### src/rtl/serial_data_compare_if.sv
// Operand/result handshake bundle for serial_data_compare.
// The slave side is the comparator; the master side is the producer/consumer pair.
interface serial_data_compare_if #(
   parameter int unsigned WIDTH = 8,
   parameter int unsigned DIGIT = 4
);
   localparam int unsigned CntW = $clog2(WIDTH / DIGIT + 1);

   logic             iValid;
   logic             oReady;
   logic [WIDTH-1:0] iData_a;
   logic [WIDTH-1:0] iData_b;
   logic             iSigned;
   logic             oValid;
   logic             iReady;
   logic [2:0]       oData;
   logic [CntW-1:0]  oDigits;

   modport slave (
      input  iValid, iData_a, iData_b, iSigned, iReady,
      output oReady, oValid, oData, oDigits
   );

   modport master (
      output iValid, iData_a, iData_b, iSigned, iReady,
      input  oReady, oValid, oData, oDigits
   );
endinterface

### src/rtl/serial_data_compare.sv
// Digit-serial magnitude comparator: scans DIGIT bits per cycle from the MSB and
// stops at the first differing digit; signed compare via sign-bit inversion.
module serial_data_compare #(
   parameter int unsigned WIDTH = 8,
   parameter int unsigned DIGIT = 4
) (
   input logic                  iClk,
   input logic                  iRst_n,
   serial_data_compare_if.slave bus_io
);
   localparam int unsigned N    = WIDTH / DIGIT;
   localparam int unsigned CntW = $clog2(N + 1);

   typedef enum logic [1:0] {StIdle, StCmp, StDone} state_e;

   state_e           state_q, state_d;
   logic [WIDTH-1:0] a_q, a_d, b_q, b_d;
   logic [CntW-1:0]  cnt_q, cnt_d;
   logic [CntW-1:0]  digits_q, digits_d;
   logic [2:0]       data_q, data_d;
   logic [DIGIT-1:0] a_dig, b_dig;
   logic [WIDTH-1:0] sign_flip;

   // Flipping the sign bit of both operands maps two's-complement order onto unsigned order.
   assign sign_flip = WIDTH'(bus_io.iSigned) << (WIDTH - 1);

   // Operands shift left as digits match, so the digit under test is always the top one.
   assign a_dig = a_q[WIDTH-1 -: DIGIT];
   assign b_dig = b_q[WIDTH-1 -: DIGIT];

   always_comb begin
      state_d  = state_q;
      a_d      = a_q;
      b_d      = b_q;
      cnt_d    = cnt_q;
      digits_d = digits_q;
      data_d   = data_q;
      unique case (state_q)
         StIdle: begin
            if (bus_io.iValid) begin
               a_d     = bus_io.iData_a ^ sign_flip;
               b_d     = bus_io.iData_b ^ sign_flip;
               cnt_d   = '0;
               state_d = StCmp;
            end
         end
         StCmp: begin
            cnt_d = cnt_q + 1'b1;
            if (a_dig > b_dig) begin
               data_d   = 3'b100;
               digits_d = cnt_d;
               state_d  = StDone;
            end else if (a_dig < b_dig) begin
               data_d   = 3'b001;
               digits_d = cnt_d;
               state_d  = StDone;
            end else if (cnt_q == CntW'(N - 1)) begin
               data_d   = 3'b010;
               digits_d = cnt_d;
               state_d  = StDone;
            end else begin
               a_d = a_q << DIGIT;
               b_d = b_q << DIGIT;
            end
         end
         StDone: begin
            if (bus_io.iReady) begin
               state_d = StIdle;
            end
         end
         default: state_d = StIdle;
      endcase
   end

   always_ff @(posedge iClk) begin
      if (!iRst_n) begin
         state_q  <= StIdle;
         a_q      <= '0;
         b_q      <= '0;
         cnt_q    <= '0;
         digits_q <= '0;
         data_q   <= 3'b000;
      end else begin
         state_q  <= state_d;
         a_q      <= a_d;
         b_q      <= b_d;
         cnt_q    <= cnt_d;
         digits_q <= digits_d;
         data_q   <= data_d;
      end
   end

   assign bus_io.oReady  = (state_q == StIdle);
   assign bus_io.oValid  = (state_q == StDone);
   assign bus_io.oData   = data_q;
   assign bus_io.oDigits = digits_q;
endmodule

### src/flat_wrapper.sv
// flat-port wrapper written by rule: the top's interface ports become plain ports
module serial_data_compare_flat 
#(
   parameter int unsigned WIDTH = 8,
   parameter int unsigned DIGIT = 4
)
  (iClk, iRst_n, bus_io_iValid, bus_io_iData_a, bus_io_iData_b, bus_io_iSigned, bus_io_iReady, bus_io_oReady, bus_io_oValid, bus_io_oData, bus_io_oDigits);
  serial_data_compare_if #(.WIDTH(WIDTH), .DIGIT(DIGIT)) bus_io_i ();
  input logic iClk;
  input logic iRst_n;
  input wire logic [$bits(bus_io_i.iValid)-1:0] bus_io_iValid;
  input wire logic [$bits(bus_io_i.iData_a)-1:0] bus_io_iData_a;
  input wire logic [$bits(bus_io_i.iData_b)-1:0] bus_io_iData_b;
  input wire logic [$bits(bus_io_i.iSigned)-1:0] bus_io_iSigned;
  input wire logic [$bits(bus_io_i.iReady)-1:0] bus_io_iReady;
  output wire logic [$bits(bus_io_i.oReady)-1:0] bus_io_oReady;
  output wire logic [$bits(bus_io_i.oValid)-1:0] bus_io_oValid;
  output wire logic [$bits(bus_io_i.oData)-1:0] bus_io_oData;
  output wire logic [$bits(bus_io_i.oDigits)-1:0] bus_io_oDigits;
  assign bus_io_i.iValid = bus_io_iValid;
  assign bus_io_i.iData_a = bus_io_iData_a;
  assign bus_io_i.iData_b = bus_io_iData_b;
  assign bus_io_i.iSigned = bus_io_iSigned;
  assign bus_io_i.iReady = bus_io_iReady;
  assign bus_io_oReady = bus_io_i.oReady;
  assign bus_io_oValid = bus_io_i.oValid;
  assign bus_io_oData = bus_io_i.oData;
  assign bus_io_oDigits = bus_io_i.oDigits;
  serial_data_compare #(.WIDTH(WIDTH), .DIGIT(DIGIT)) u_core (.iClk(iClk), .iRst_n(iRst_n), .bus_io(bus_io_i));
endmodule
### config.mk
export PLATFORM = asap7
export DESIGN_NAME = serial_data_compare_flat
export DESIGN_NICKNAME = d
export VERILOG_FILES = /design/src/rtl/serial_data_compare_if.sv /design/src/rtl/serial_data_compare.sv /design/src/flat_wrapper.sv
export SDC_FILE = /design/constraint.sdc
export NUM_CORES = 1
export LEC_CHECK = 0
export ABC_AREA = 0
export BUFFER_PORTS_ARGS = -buffer_cell BUFx4_ASAP7_75t_R
export CAP_MARGIN = 20
export CORE_AREA = 1 1 7.7 6.6
export CORNER = WC
export DETAILED_ROUTE_END_ITERATION = 6
export DIE_AREA = 0 0 8.7 7.6
export HOLD_SLACK_MARGIN = 15.0
export PLACE_DENSITY = 0.81
export SLEW_MARGIN = 5
export SYNTH_ARGS = -nofsm -noshare
export SYNTH_HDL_FRONTEND = slang
export SYNTH_SLANG_ARGS = --single-unit
### constraint.sdc
# times in ps, capacitances in fF
create_clock -name iClk -period 870 [get_ports iClk]
set_clock_uncertainty 20 [all_clocks]
set_input_delay 130.5 -clock iClk [delete_from_list [all_inputs] [get_ports iClk]]
set_output_delay 130.5 -clock iClk [all_outputs]
set_load 3 [all_outputs]
==> Word-level counts from Yosys, hierarchy flattened <==
Cells that the tools add are included.
{ "totals": {"output_inout_bits": 7, "elab_cells": 51, "reg_bits": 25, "inputBits": 21} }
{ "classes": {"muxes": 24, "n_reduce_logical": 7, "bitwise_logic": 2, "addsub": 1, "eq_ne": 9, "magnitude_cmp": 2} }
{ "op_table": {"columns": ["operator", "count"], "rows": [
  ["8-bit 2-to-1 mux", 8],
  ["8-bit case mux with 2 select lines", 2],
  ["2-bit 2-to-1 mux", 9],
  ["8-bit XOR", 2],
  ["2-bit != test, second input constant", 5],
  ["3-bit 2-to-1 mux", 3],
  ["2-bit case mux with 3 select lines", 1],
  ["5-bit AND reduction", 1],
  ["2-bit by 1-bit equality test with 1-bit output, second input constant", 2],
  ["4-bit greater-than comparator", 1],
  ["4-bit less-than comparator", 1],
  ["4-bit by 1-bit != test with 1-bit output, second input constant", 1],
  ["2-bit case mux with 2 select lines", 1],
  ["2-bit AND reduction", 2],
  ["3-bit AND reduction", 1],
  ["3-bit nonzero test", 1],
  ["2-bit by 1-bit adder with 2-bit output, second input constant", 1],
  ["2-bit equality test, second input constant", 1],
  ["2-bit logical NOT", 1],
  ["2-bit nonzero test", 1]
]} }

==> Longest topological paths before layout <==
Gate-level depths: netlist (run 1).
{ "depth": {"ltp_word": 5, "mapped_depth": 8, "mapped_depth_nobuf": 5} }

==> Worst setup path after synthesis (run 1) <==
Ideal clock, no wire load.
{ "synth_timing": {"kind": "in2reg", "startpoint": "input bus_io_iValid", "endpoint": "register u_core.b_q[7]", "setup_slack_ps": 425.3, "required_ps": 842.1, "arrival_time_ps": 416.8, "path_buffers": 4, "setup_time_ps": 7.9, "path_stages": 7, "cell_sequence": "BUFx2 OA21x2 OA211x2 BUFx6f BUFx12f OA211x2 BUFx6f"} }
{ "synth_between": {"elab_chain_cells": 2} }
{ "synth_lines": {"columns": ["item", "line_no", "text"], "rows": [
  ["start, declared", "flat_wrapper.sv:11", "input wire logic [$bits(bus_io_i.iValid)-1:0] bus_io_iValid;"],
  ["2-bit != test (no line)", null, null],
  ["5-bit AND reduction (no line)", null, null],
  ["end signal, assigned", "serial_data_compare.sv:79", "b_q <= '0;"],
  ["end signal, assigned", "serial_data_compare.sv:86", "b_q <= b_d;"],
  ["end, declared", "serial_data_compare.sv:17", "logic [WIDTH-1:0] a_q, a_d, b_q, b_d;"]
]} }
No other way between the ends.
A chain may end at the register's enable or synchronous reset.

==> Worst setup path after layout (run 1) <==
{ "layout_timing": {"startpoint": "register u_core.state_q[0]", "endpoint": "register u_core.a_q[5]"} }
{ "layout_between": {"elab_chain_cells": 3, "elab_cells_between_ends": 9, "classes_between": "5 x eq/ne; 1 x mux; 3 x reduce/logical"} }
{ "layout_lines": {"columns": ["item", "line_no", "text"], "rows": [
  ["start, declared", "serial_data_compare.sv:16", "state_e state_q, state_d;"],
  ["start signal, assigned", "serial_data_compare.sv:77", "state_q <= StIdle;"],
  ["start signal, assigned", "serial_data_compare.sv:84", "state_q <= state_d;"],
  ["2-bit by 1-bit equality test with 1-bit output / 2-bit logical NOT (equally long branches)", "serial_data_compare.sv:38", "unique case (state_q)"],
  ["2-bit != test (no line) / 2-bit nonzero test (equally long branches)", null, null],
  ["5-bit AND reduction (no line)", null, null],
  ["end signal, assigned", "serial_data_compare.sv:78", "a_q <= '0;"],
  ["end signal, assigned", "serial_data_compare.sv:85", "a_q <= a_d;"],
  ["end, declared", "serial_data_compare.sv:17", null]
]} }
Several ways; a longest one is shown, not always the timed one.

==> metrics.md, run 1 <==
| Metric | Value |
|---|---|
| Pins Over Slew Limit | 0 |
| Top_reg_cell synth | DFFHQNx1 |
| Fraction of final layout cells sized beyond drive strength 1 | 44.9% |
| DR vias/cell | 6.05 |
| Core region area | 35.9 um2 |
| Hold Crit Class | flip-flop to flip-flop |
| Num Clock Sinks | 25 |
| Die Footprint | 66.1 um2 |
| Outcome | finished, final reports clean |
| Ys async rst share | 0% |
| Dpl cell area | 22.7 um2 |
| Clock latency on the worst-skew pair | 72 ps |
| Post-synth top area cell | DFFHQNx1 |
| I/O pin total | 28 |
| Post-synth top area share | 35.3% |
| Hold_sp | u_core.bus_io.oData[1]$_SDFFE_PN0P_ |
| CP required | 902 ps |
| HPWL Detailed | 244 um |
| PostCTS Resize Cnt | 0 |
| Synth cell types | 25 |
| Highest clock rate | 2040 MHz |
| Worst vdd ir | 1.70 mV |
| Yosys warnings | 1 |
| WL final | 293 um |
| Vias in the first global route | 1268 |
| Cts hold-fix bufs | 0 |
| Fin crit share | 56.4% |
| Worst Path Arrival | 523 ps |
| CTS H-tree depth | 1 |
| Wire length per cell | 1.34 um |
| Fin. Hold Viols | 0 |
| Drt initial violations | 23 |
| Slew Limit Headroom | 33.3% |
| Final net count | 200 |
| DRC | 0 |
| Max-cap viol count | 0 |
| Synth-to-Final Area Change | 11.3% |
| Worst r2r dst | u_core.a_q[5]$_SDFFE_PN0P_ |
| Reg2reg setup slack | 379 ps |
| Die H | 7.60 um |
| Chip Width | 8.70 um |
| Mapped Nets | 188 |
| Final setup TNS | 0 ps |
| Most frequent cells in the layout | BUFx4, DFFHQNx1, INVx1, OA21x2, NOR2x1 |
| CP Capture Type | flip-flop |
| RSZ-0062 raised after global routing | false |
| Final GP Congestion | 0.484 |
| Seq/Total Area, Yosys | 35.3% |
| Via count | 1318 |
| Diodes inserted | 0 |
| Critical Path Start Type | flip-flop |
| Setup CP Type | flip-flop to flip-flop |
| DRT M2 WL | 122 um |
| Starting Density | 57.6% |
| DR WL M3 | 132 um |
| Commonest non-fill, non-tap cell in the layout | BUFx4 |
| Avg Synthesized Cell Area | 0.124 um2 |
| M4 routed WL | 20 um |
| Largest net degree at the start of global routing | 25 |
| Clock Path Buffers | 2 |
| Setup violators final | 0 |
| Global-route wire length before repair | 508 um |
| CTS tree | built |
| Reg clk slew, reported paths | 60 ps |
| Top post-synthesis cells by area | DFFHQNx1, OA21x2, NOR2x1 |
| Post-Syn Area | 20.7 um2 |
| Slew at the pin closest to its max-slew limit | 213 ps |
| Post-DRT Antenna Nets | 0 |
| GR Overflow Total | 0 |
| Fillers | 200 |
| DR pass1 iterations | 2 |
| Hold worst-path end | u_core.bus_io.oData[1]$_SDFFE_PN0P_ |
| Cells on Worst Hold Path | 1 |
| Worst-case reg-to-reg path depth | 4 |
| CTS Buf Count | 3 |
| Final instance area | 23.0 um2 |
| Row count | 20 |
| LEAKAGE | 274 nW |
| CP Max Fanout | 19 |
| Mapped Cells | 167 |
| Root buffer cell | BUFx2 |
| # port buffers | 27 |
| Setup Buffers After CTS | 0 |
| Overall Global Routing Usage | 5.79% |
| Fin crit period | 491 ps |
| Seq cells post-synth | 25 |
| Reg2reg start | u_core.state_q[0]$_SDFFE_PN0P_ |
| Power density over the cells | 5160 nW/um2 |
-- per-layer routing --
layer	up-vias	global-route usage (%)	share of wire (%)
M2	677	12.5	42
M4	16	1.91	6.8
M1	570	-	-
M7	-	0	0
M5	0	3.03	5.8
M6	0	0	0
M3	55	11.0	45
-- state kept, by name, indices dropped and copies added (netlist names) --
register / count
u_core.bus_io.oDigits: 2
u_core.cnt_q: 2
u_core.state_q: 2
u_core.b_q: 8
u_core.bus_io.oData: 3
u_core.a_q: 8
-- cell usage after synthesis, types with 3 or more instances --
library cell  number
AO21x1             4
OA211x2           12
BUFx6f             3
INVx1             19
AND3x1            10
OA21x2            17
OR3x1              7
BUFx2             15
NAND2x1            6
XNOR2x2            7
DFFHQNx1          25
AND2x2            11
NOR2x1            16
-- worst max-delay path, stage by stage, from the launching register on --
cell,delay (ps)
DFFHQNx1,102
INVx1,40
NAND2x1,113
OA211x2,132
OA211x2,63
-- worst max-delay path by stage --
stage / to / cells past startpoint / from / slack (ps)
detailed placement: u_core.b_q[4]$_SDFFE_PN0P_ / 4 / u_core.state_q[0]$_SDFFE_PN0P_ / 383
finish: u_core.a_q[5]$_SDFFE_PN0P_ / 4 / u_core.state_q[0]$_SDFFE_PN0P_ / 379
floorplan: u_core.b_q[7]$_SDFFE_PN0P_ / 7 / bus_io_iValid / 425
CTS: u_core.b_q[4]$_SDFFE_PN0P_ / 4 / u_core.state_q[0]$_SDFFE_PN0P_ / 374
global route: u_core.b_q[4]$_SDFFE_PN0P_ / 4 / u_core.state_q[0]$_SDFFE_PN0P_ / 358
global placement: u_core.b_q[4]$_SDFFE_PN0P_ / 3 / u_core.state_q[1]$_SDFFE_PN0P_ / 399
-- power by group --
| group | switching, mW | internal [mW] |
|---|---|---|
| clock | 0.00735 | 0.00366 |
| combinational | 0.0281 | 0.0317 |
| sequential | 0.00674 | 0.0409 |
-- metrics by stage --
stage | hold WS, ps | utilization (%) | total power [mW] | std cells | worst slack [ps]
4_1_cts | 67.9 | 64.1 | 0.119 | 218 | 374
3_5_place_dp | 69.0 | 63.3 | 0.109 | 214 | 383
2_1_floorplan | 63.2 | - | 0.109 | 167 | 425
3_3_place_gp | 66.7 | 63.3 | 0.108 | 214 | 399
6_report | 66.1 | 64.1 | 0.119 | 218 | 379
5_1_grt | 70.8 | 64.1 | 0.123 | 218 | 358
-- final cells by class --
cell class	count	area, um2	area share (%)
well taps	40	1.17	5.07
flip-flops and latches	25	7.29	31.7
multi-input cells	102	10.6	46.1
repair buffers	27	2.76	12.0
inverters	20	0.904	3.93
clock buffers	4	0.292	1.27
-- cell families after synthesis --
family | synth area share, %
DFF | 35.3
buffers and inverters | 13.5
and+or+nand+nor | 23.0
AOI/OAI and AO/OA | 22.8
xor gates and xnor gates | 5.43
(Power assumes the default switching activity.)
==> run 2, diff against run 1 <==
--- a/config.mk
+++ b/config.mk
@@ -8,12 +8,12 @@
 export ABC_AREA = 0
 export BUFFER_PORTS_ARGS = -buffer_cell BUFx4_ASAP7_75t_R
 export CAP_MARGIN = 20
-export CORE_AREA = 1 1 7.7 6.6
+export CORE_AREA = 1 1 7.9 6.8
 export CORNER = WC
 export DETAILED_ROUTE_END_ITERATION = 6
-export DIE_AREA = 0 0 8.7 7.6
+export DIE_AREA = 0 0 8.9 7.8
 export HOLD_SLACK_MARGIN = 15.0
-export PLACE_DENSITY = 0.81
+export PLACE_DENSITY = 0.77
 export SLEW_MARGIN = 5
 export SYNTH_ARGS = -nofsm -noshare
 export SYNTH_HDL_FRONTEND = slang
==> constraint.sdc (replaced) <==
# times in ps, capacitances in fF
create_clock -name iClk -period 460 [get_ports iClk]
set_clock_uncertainty 20 [all_clocks]
set_input_delay 69 -clock iClk [delete_from_list [all_inputs] [get_ports iClk]]
set_output_delay 69 -clock iClk [all_outputs]
set_load 3 [all_outputs]
==> metrics.md, run 2 (same netlist as run 1, synthesis figures left out) <==
| Metric | Value |
|---|---|
| Critical Path Start Type | flip-flop |
| Chip Width | 8.90 um |
| Commonest non-fill, non-tap cell in the layout | BUFx4 |
| Clock latency on the worst-skew pair | 76 ps |
| Pins Over Slew Limit | 0 |
| Starting Density | 53.2% |
| Vias in the first global route | 1317 |
| WL final | 307 um |
| DRT M2 WL | 122 um |
| HPWL Detailed | 258 um |
| Most frequent cells in the layout | BUFx4, DFFHQNx1, INVx1, OA21x2, NOR2x1 |
| Placed cell count | 217 |
| Clock Path Buffers | 2 |
| Hold Crit Class | input port to flip-flop |
| LEAKAGE | 286 nW |
| Setup CP Type | flip-flop to flip-flop |
| Root buffer cell | BUFx2 |
| Worst Path Arrival | 476 ps |
| Final setup TNS | 0 ps |
| Wire length per cell | 1.38 um |
| DRC | 0 |
| # port buffers | 27 |
| Final net count | 202 |
| CP Max Fanout | 19 |
| Setup Slack @ Placement | 27.9 ps |
| Setup violators final | 0 |
| Slew at the pin closest to its max-slew limit | 128 ps |
| Power, Total | 0.242 mW |
| CP Capture Type | flip-flop |
| RSZ-0062 raised after global routing | false |
| I/O pin total | 28 |
| Core region area | 38.9 um2 |
| Final GP Congestion | 0.507 |
| CTS H-tree depth | 1 |
| Synth-to-Final Area Change | 14.1% |
| DR WL M3 | 147 um |
| Largest net degree at the start of global routing | 25 |
| PostCTS Resize Cnt | 0 |
| Via count | 1321 |
| Outcome | finished, final reports clean |
| Max-cap viol count | 0 |
| Fin cells | 222 |
| Overall Global Routing Usage | 5.91% |
| Fraction of final layout cells sized beyond drive strength 1 | 45.6% |
| GR Overflow Total | 0 |
| Die H | 7.80 um |
| Cts hold-fix bufs | 1 |
| Slew Limit Headroom | 60.1% |
| CTS Buf Count | 3 |
| Worst vdd ir | 3.52 mV |
| Setup Buffers After CTS | 0 |
| CTS tree | built |
| Num Clock Sinks | 25 |
| Power density over the cells | 10300 nW/um2 |
| Highest clock rate | 2270 MHz |
| Reg clk slew, reported paths | 64 ps |
| DR vias/cell | 5.95 |
| Fin. Hold Viols | 0 |
| M4 routed WL | 21 um |
| Post-route setup slack | 19.7 ps |
| Fin crit period | 440 ps |
| Fin crit share | 95.7% |
| Drt initial violations | 22 |
| Global-route wire length before repair | 532 um |
| DR pass1 iterations | 4 |
| CP required | 496 ps |
| Diodes inserted | 0 |
| Row count | 21 |
| Post-DRT Antenna Nets | 0 |
| Die Footprint | 69.4 um2 |
==> run 2: path summary, 6_finish.rpt <==
| check | from | to | slack (ps) | depth (start not counted) |
|---|---|---|---|---|
| worst max-delay path | u_core.state_q[1]$_SDFFE_PN0P_ | u_core.b_q[7]$_SDFFE_PN0P_ | 20 | 5 |
| worst min-delay path | iRst_n | u_core.a_q[1]$_SDFFE_PN0P_ | 31 | 2 |
| worst max register to register | u_core.state_q[1]$_SDFFE_PN0P_ | u_core.b_q[7]$_SDFFE_PN0P_ | 20 | 5 |
| worst min register to register | u_core.bus_io.oData[1]$_SDFFE_PN0P_ | u_core.bus_io.oData[1]$_SDFFE_PN0P_ | 67 | 1 |
==> run 2: critical path, stage by stage, from the launching register on <==
cell and delay, ps:
DFFHQNx1 130, INVx3 20, OR4x1 64, OA211x2 106, NAND2x1 37, OA211x2 44
==> run 2: where the power goes <==
part | internal, mW | switching, mW | leakage, nW
Combinational | 0.0605 | 0.0536 | 204
Clock | 0.0223 | 0.0154 | 12.7
Sequential | 0.0775 | 0.0128 | 68.4
Total | 0.160 | 0.0817 | 286
==> run 2: area by class of cell <==
type | count | area, um2
flip-flops and latches | 25 | 7.29
inverters | 20 | 0.904
fillers | 189 | 15.3
well taps | 42 | 1.22
repair buffers | 29 | 2.92
clock buffers | 4 | 0.656
multi-input cells | 102 | 10.6
==> run 2: per-layer routing <==
layer | part of all wire, % | track usage (%)
M2 | 40 | 12.0
M3 | 48 | 12.1
M4 | 6.8 | 2.81
M5 | 4.9 | 2.06
M6 | 0 | 0
M7 | 0 | 0
==> run 2: stage by stage <==
| step | cell area (um2) | hold WS [ps] | util, % |
|---|---|---|---|
| 6_report | 23.6 | 31.3 | 60.7 |
| 5_1_grt | 23.6 | 29.4 | 60.7 |
| 4_1_cts | 23.6 | 29.7 | 60.7 |
| 3_5_place_dp | 22.9 | 69.2 | 58.8 |
| 3_3_place_gp | 22.9 | 66.9 | 58.8 |
| 2_1_floorplan | 20.7 | 63.2 | - |
==> run 3, diff against run 2 <==
--- a/config.mk
+++ b/config.mk
@@ -8,12 +8,13 @@
 export ABC_AREA = 0
 export BUFFER_PORTS_ARGS = -buffer_cell BUFx4_ASAP7_75t_R
 export CAP_MARGIN = 20
-export CORE_AREA = 1 1 7.9 6.8
+export CORE_AREA = 1 1 8.7 7.4
 export CORNER = WC
 export DETAILED_ROUTE_END_ITERATION = 6
-export DIE_AREA = 0 0 8.9 7.8
+export DIE_AREA = 0 0 9.7 8.4
 export HOLD_SLACK_MARGIN = 15.0
-export PLACE_DENSITY = 0.77
+export PLACE_DENSITY = 0.65
+export SETUP_SLACK_MARGIN = 2.0
 export SLEW_MARGIN = 5
 export SYNTH_ARGS = -nofsm -noshare
 export SYNTH_HDL_FRONTEND = slang
==> constraint.sdc (replaced) <==
# times in ps, capacitances in fF
create_clock -name iClk -period 419 [get_ports iClk]
set_clock_uncertainty 20 [all_clocks]
set_input_delay 62.85 -clock iClk [delete_from_list [all_inputs] [get_ports iClk]]
set_output_delay 62.85 -clock iClk [all_outputs]
set_load 3 [all_outputs]
==> metrics.md, run 3 (same netlist as run 1, synthesis figures left out) <==
| Metric | Value |
|---|---|
| Final net count | 214 |
| Most used cell along the critical path | OA21x2 |
| Highest clock rate | 2490 MHz |
| Slew Limit Headroom | 76.7% |
| DRC | 0 |
| Reg clk slew, reported paths | 69 ps |
| Setup CP Type | flip-flop to flip-flop |
| Largest net degree at the start of global routing | 25 |
| Switching fraction of total power | 34.4% |
| I/O pin total | 28 |
| CTS H-tree depth | 1 |
| Clock share of power | 11.3% |
| HPWL Detailed | 266 um |
| Fin cells | 238 |
| CP required | 454 ps |
| Setup violators final | 0 |
| Logic pwr share | 53.3% |
| CP Max Fanout | 6 |
| Post-DRT Antenna Nets | 0 |
| Hold worst-path end | u_core.a_q[3]$_SDFFE_PN0P_ |
| DR vias/cell | 5.82 |
| Starting Density | 43.4% |
| Row count | 23 |
| CP Capture Type | flip-flop |
| Cells on Worst Hold Path | 2 |
| Finished Core Util | 51.6% |
| Pins Over Slew Limit | 0 |
| Core region area | 47.6 um2 |
| Via count | 1385 |
| Final GP Congestion | 0.508 |
| Commonest non-fill, non-tap cell in the layout | BUFx4 |
| Fin crit period | 402 ps |
| Slowest CP cell | DFFHQNx1 |
| Hold_sp | iRst_n |
| Worst Path Arrival | 437 ps |
| Global-route wire length before repair | 578 um |
| Power density over the cells | 11000 nW/um2 |
| Cell class contributing the biggest share of worst-path delay | compound AO/OA/AOI/OAI gates |
| Worst vdd ir | 4.09 mV |
| LEAKAGE | 299 nW |
| Num Clock Sinks | 25 |
| Root buffer cell | BUFx2 |
| Clock Path Buffers | 2 |
| CP Buf/Inv Count | 2 |
| Clock latency on the worst-skew pair | 75 ps |
| Diodes inserted | 0 |
| Reg2reg start | u_core.state_q[0]$_SDFFE_PN0P_ |
| Most frequent cells in the layout | BUFx4, DFFHQNx1, INVx1, OA21x2, NOR2x1 |
| RSZ-0062 raised after global routing | false |
| Vias in the first global route | 1314 |
| Critical Path Start Type | flip-flop |
| CTS Buf Count | 3 |
| CTS tree | built |
| Die Footprint | 81.5 um2 |
| Fin. Hold Viols | 0 |
| Worst-case reg-to-reg path depth | 6 |
| Drt initial violations | 21 |
| Internal power | 0.177 mW |
| Fin crit share | 95.9% |
| Hold Crit Class | input port to flip-flop |
| Synth-to-Final Area Change | 18.8% |
| Slowest stage delay, CP | 103 ps |
| Slew at the pin closest to its max-slew limit | 74.5 ps |
| DRT M2 WL | 146 um |
| Placed cell count | 228 |
| M4 routed WL | 22 um |
| Worst r2r dst | u_core.b_q[0]$_SDFFE_PN0P_ |
| Chip Width | 9.70 um |
| Die H | 8.40 um |
| Wire length per cell | 1.41 um |
| Switching Power | 0.0931 mW |
| WL final | 336 um |
| Fraction of final layout cells sized beyond drive strength 1 | 49.0% |
| DR pass1 iterations | 2 |
| Outcome | finished, final reports clean |
| GR Overflow Total | 0 |
| # port buffers | 27 |
| DR WL M3 | 153 um |
| Reg2reg setup slack | 17 ps |
| Cell Chain, Critical Path | INVx1 -> OA21x2 -> OA211x2 -> BUFx3 -> NOR2x1 -> OA21x2 |
| Max-cap viol count | 0 |
| Final setup TNS | 0 ps |
| Flop pwr share | 35.4% |
| Overall Global Routing Usage | 5.41% |
==> run 3: cell count changes in the layout (fill, tap and decap cells not counted), sizes merged <==
cell  delta
BUF     +12
==> run 3: area by class of cell <==
cell class,instances,area (um2)
clock buffer,4,0.423
inverter,20,0.904
multi-input combinational,102,10.7
timing repair buffer,41,3.95
tap,46,1.34
sequential,25,7.29
fill,249,23.1
==> run 3: worst max-delay path by stage <==
| stage | slack [ps] | to | start | cells past startpoint |
|---|---|---|---|---|
| finish | 17 | u_core.b_q[0]$_SDFFE_PN0P_ | u_core.state_q[0]$_SDFFE_PN0P_ | 6 |
| global route | 4 | u_core.b_q[0]$_SDFFE_PN0P_ | u_core.state_q[0]$_SDFFE_PN0P_ | 6 |
| CTS | 12 | bus_io_oReady | u_core.state_q[1]$_SDFFE_PN0P_ | 3 |
| detailed placement | 7 | u_core.b_q[4]$_SDFFE_PN0P_ | u_core.b_q[7]$_SDFFE_PN0P_ | 4 |
| global placement | 12 | u_core.b_q[7]$_SDFFE_PN0P_ | u_core.state_q[1]$_SDFFE_PN0P_ | 5 |
| floorplan | 4 | u_core.b_q[7]$_SDFFE_PN0P_ | u_core.a_q[7]$_SDFFE_PN0P_ | 7 |
==> run 3: power groups by stage <==
stage | registers (mW) | clock network [mW] | logic (mW)
final | 0.0958 | 0.0305 | 0.144
after global routing | 0.0971 | 0.0321 | 0.152
after CTS | 0.0961 | 0.0306 | 0.144
after detailed placement | 0.0987 | 0 | 0.135
after global placement | 0.0982 | 0 | 0.134
after floorplan | 0.0991 | 0 | 0.127
==> run 3: per-stage QoR <==
stage               power, mW  area [um2]  hold WS, ps  setup WS (ps)
detailed placement      0.234        23.5         68.5           6.71
finish                  0.271        24.6         22.8           17.1
global route            0.281        24.6         20.3           3.91
global placement        0.232        23.5         66.8           11.9
CTS                     0.271        24.5         23.3           11.6
floorplan               0.227        20.7         60.7           3.96
==> run 3: per-layer routing <==
layer,global-route usage (%),share of wire (%)
M2,12.0,43
M6,0,0
M5,2.11,4.2
M3,10.7,46
M4,1.60,6.5
M7,0,0
==> run 3: repair_timing <==
action                                  CTS  global route
setup buffers                             4             1
hold buffers                              1             0
hold endpoints to repair                  1             0
endpoints found under the setup margin    9             5
resized for setup                         1             1
==> run 3: worst reg2reg max path, delay by kind of cell, from the launching register on <==
kind / cells / stage delay (ps)
and+or+nand+nor: 1 / 20
DFF: 1 / 103
buffers and inverters: 2 / 86
AOI/OAI and AO/OA: 3 / 153
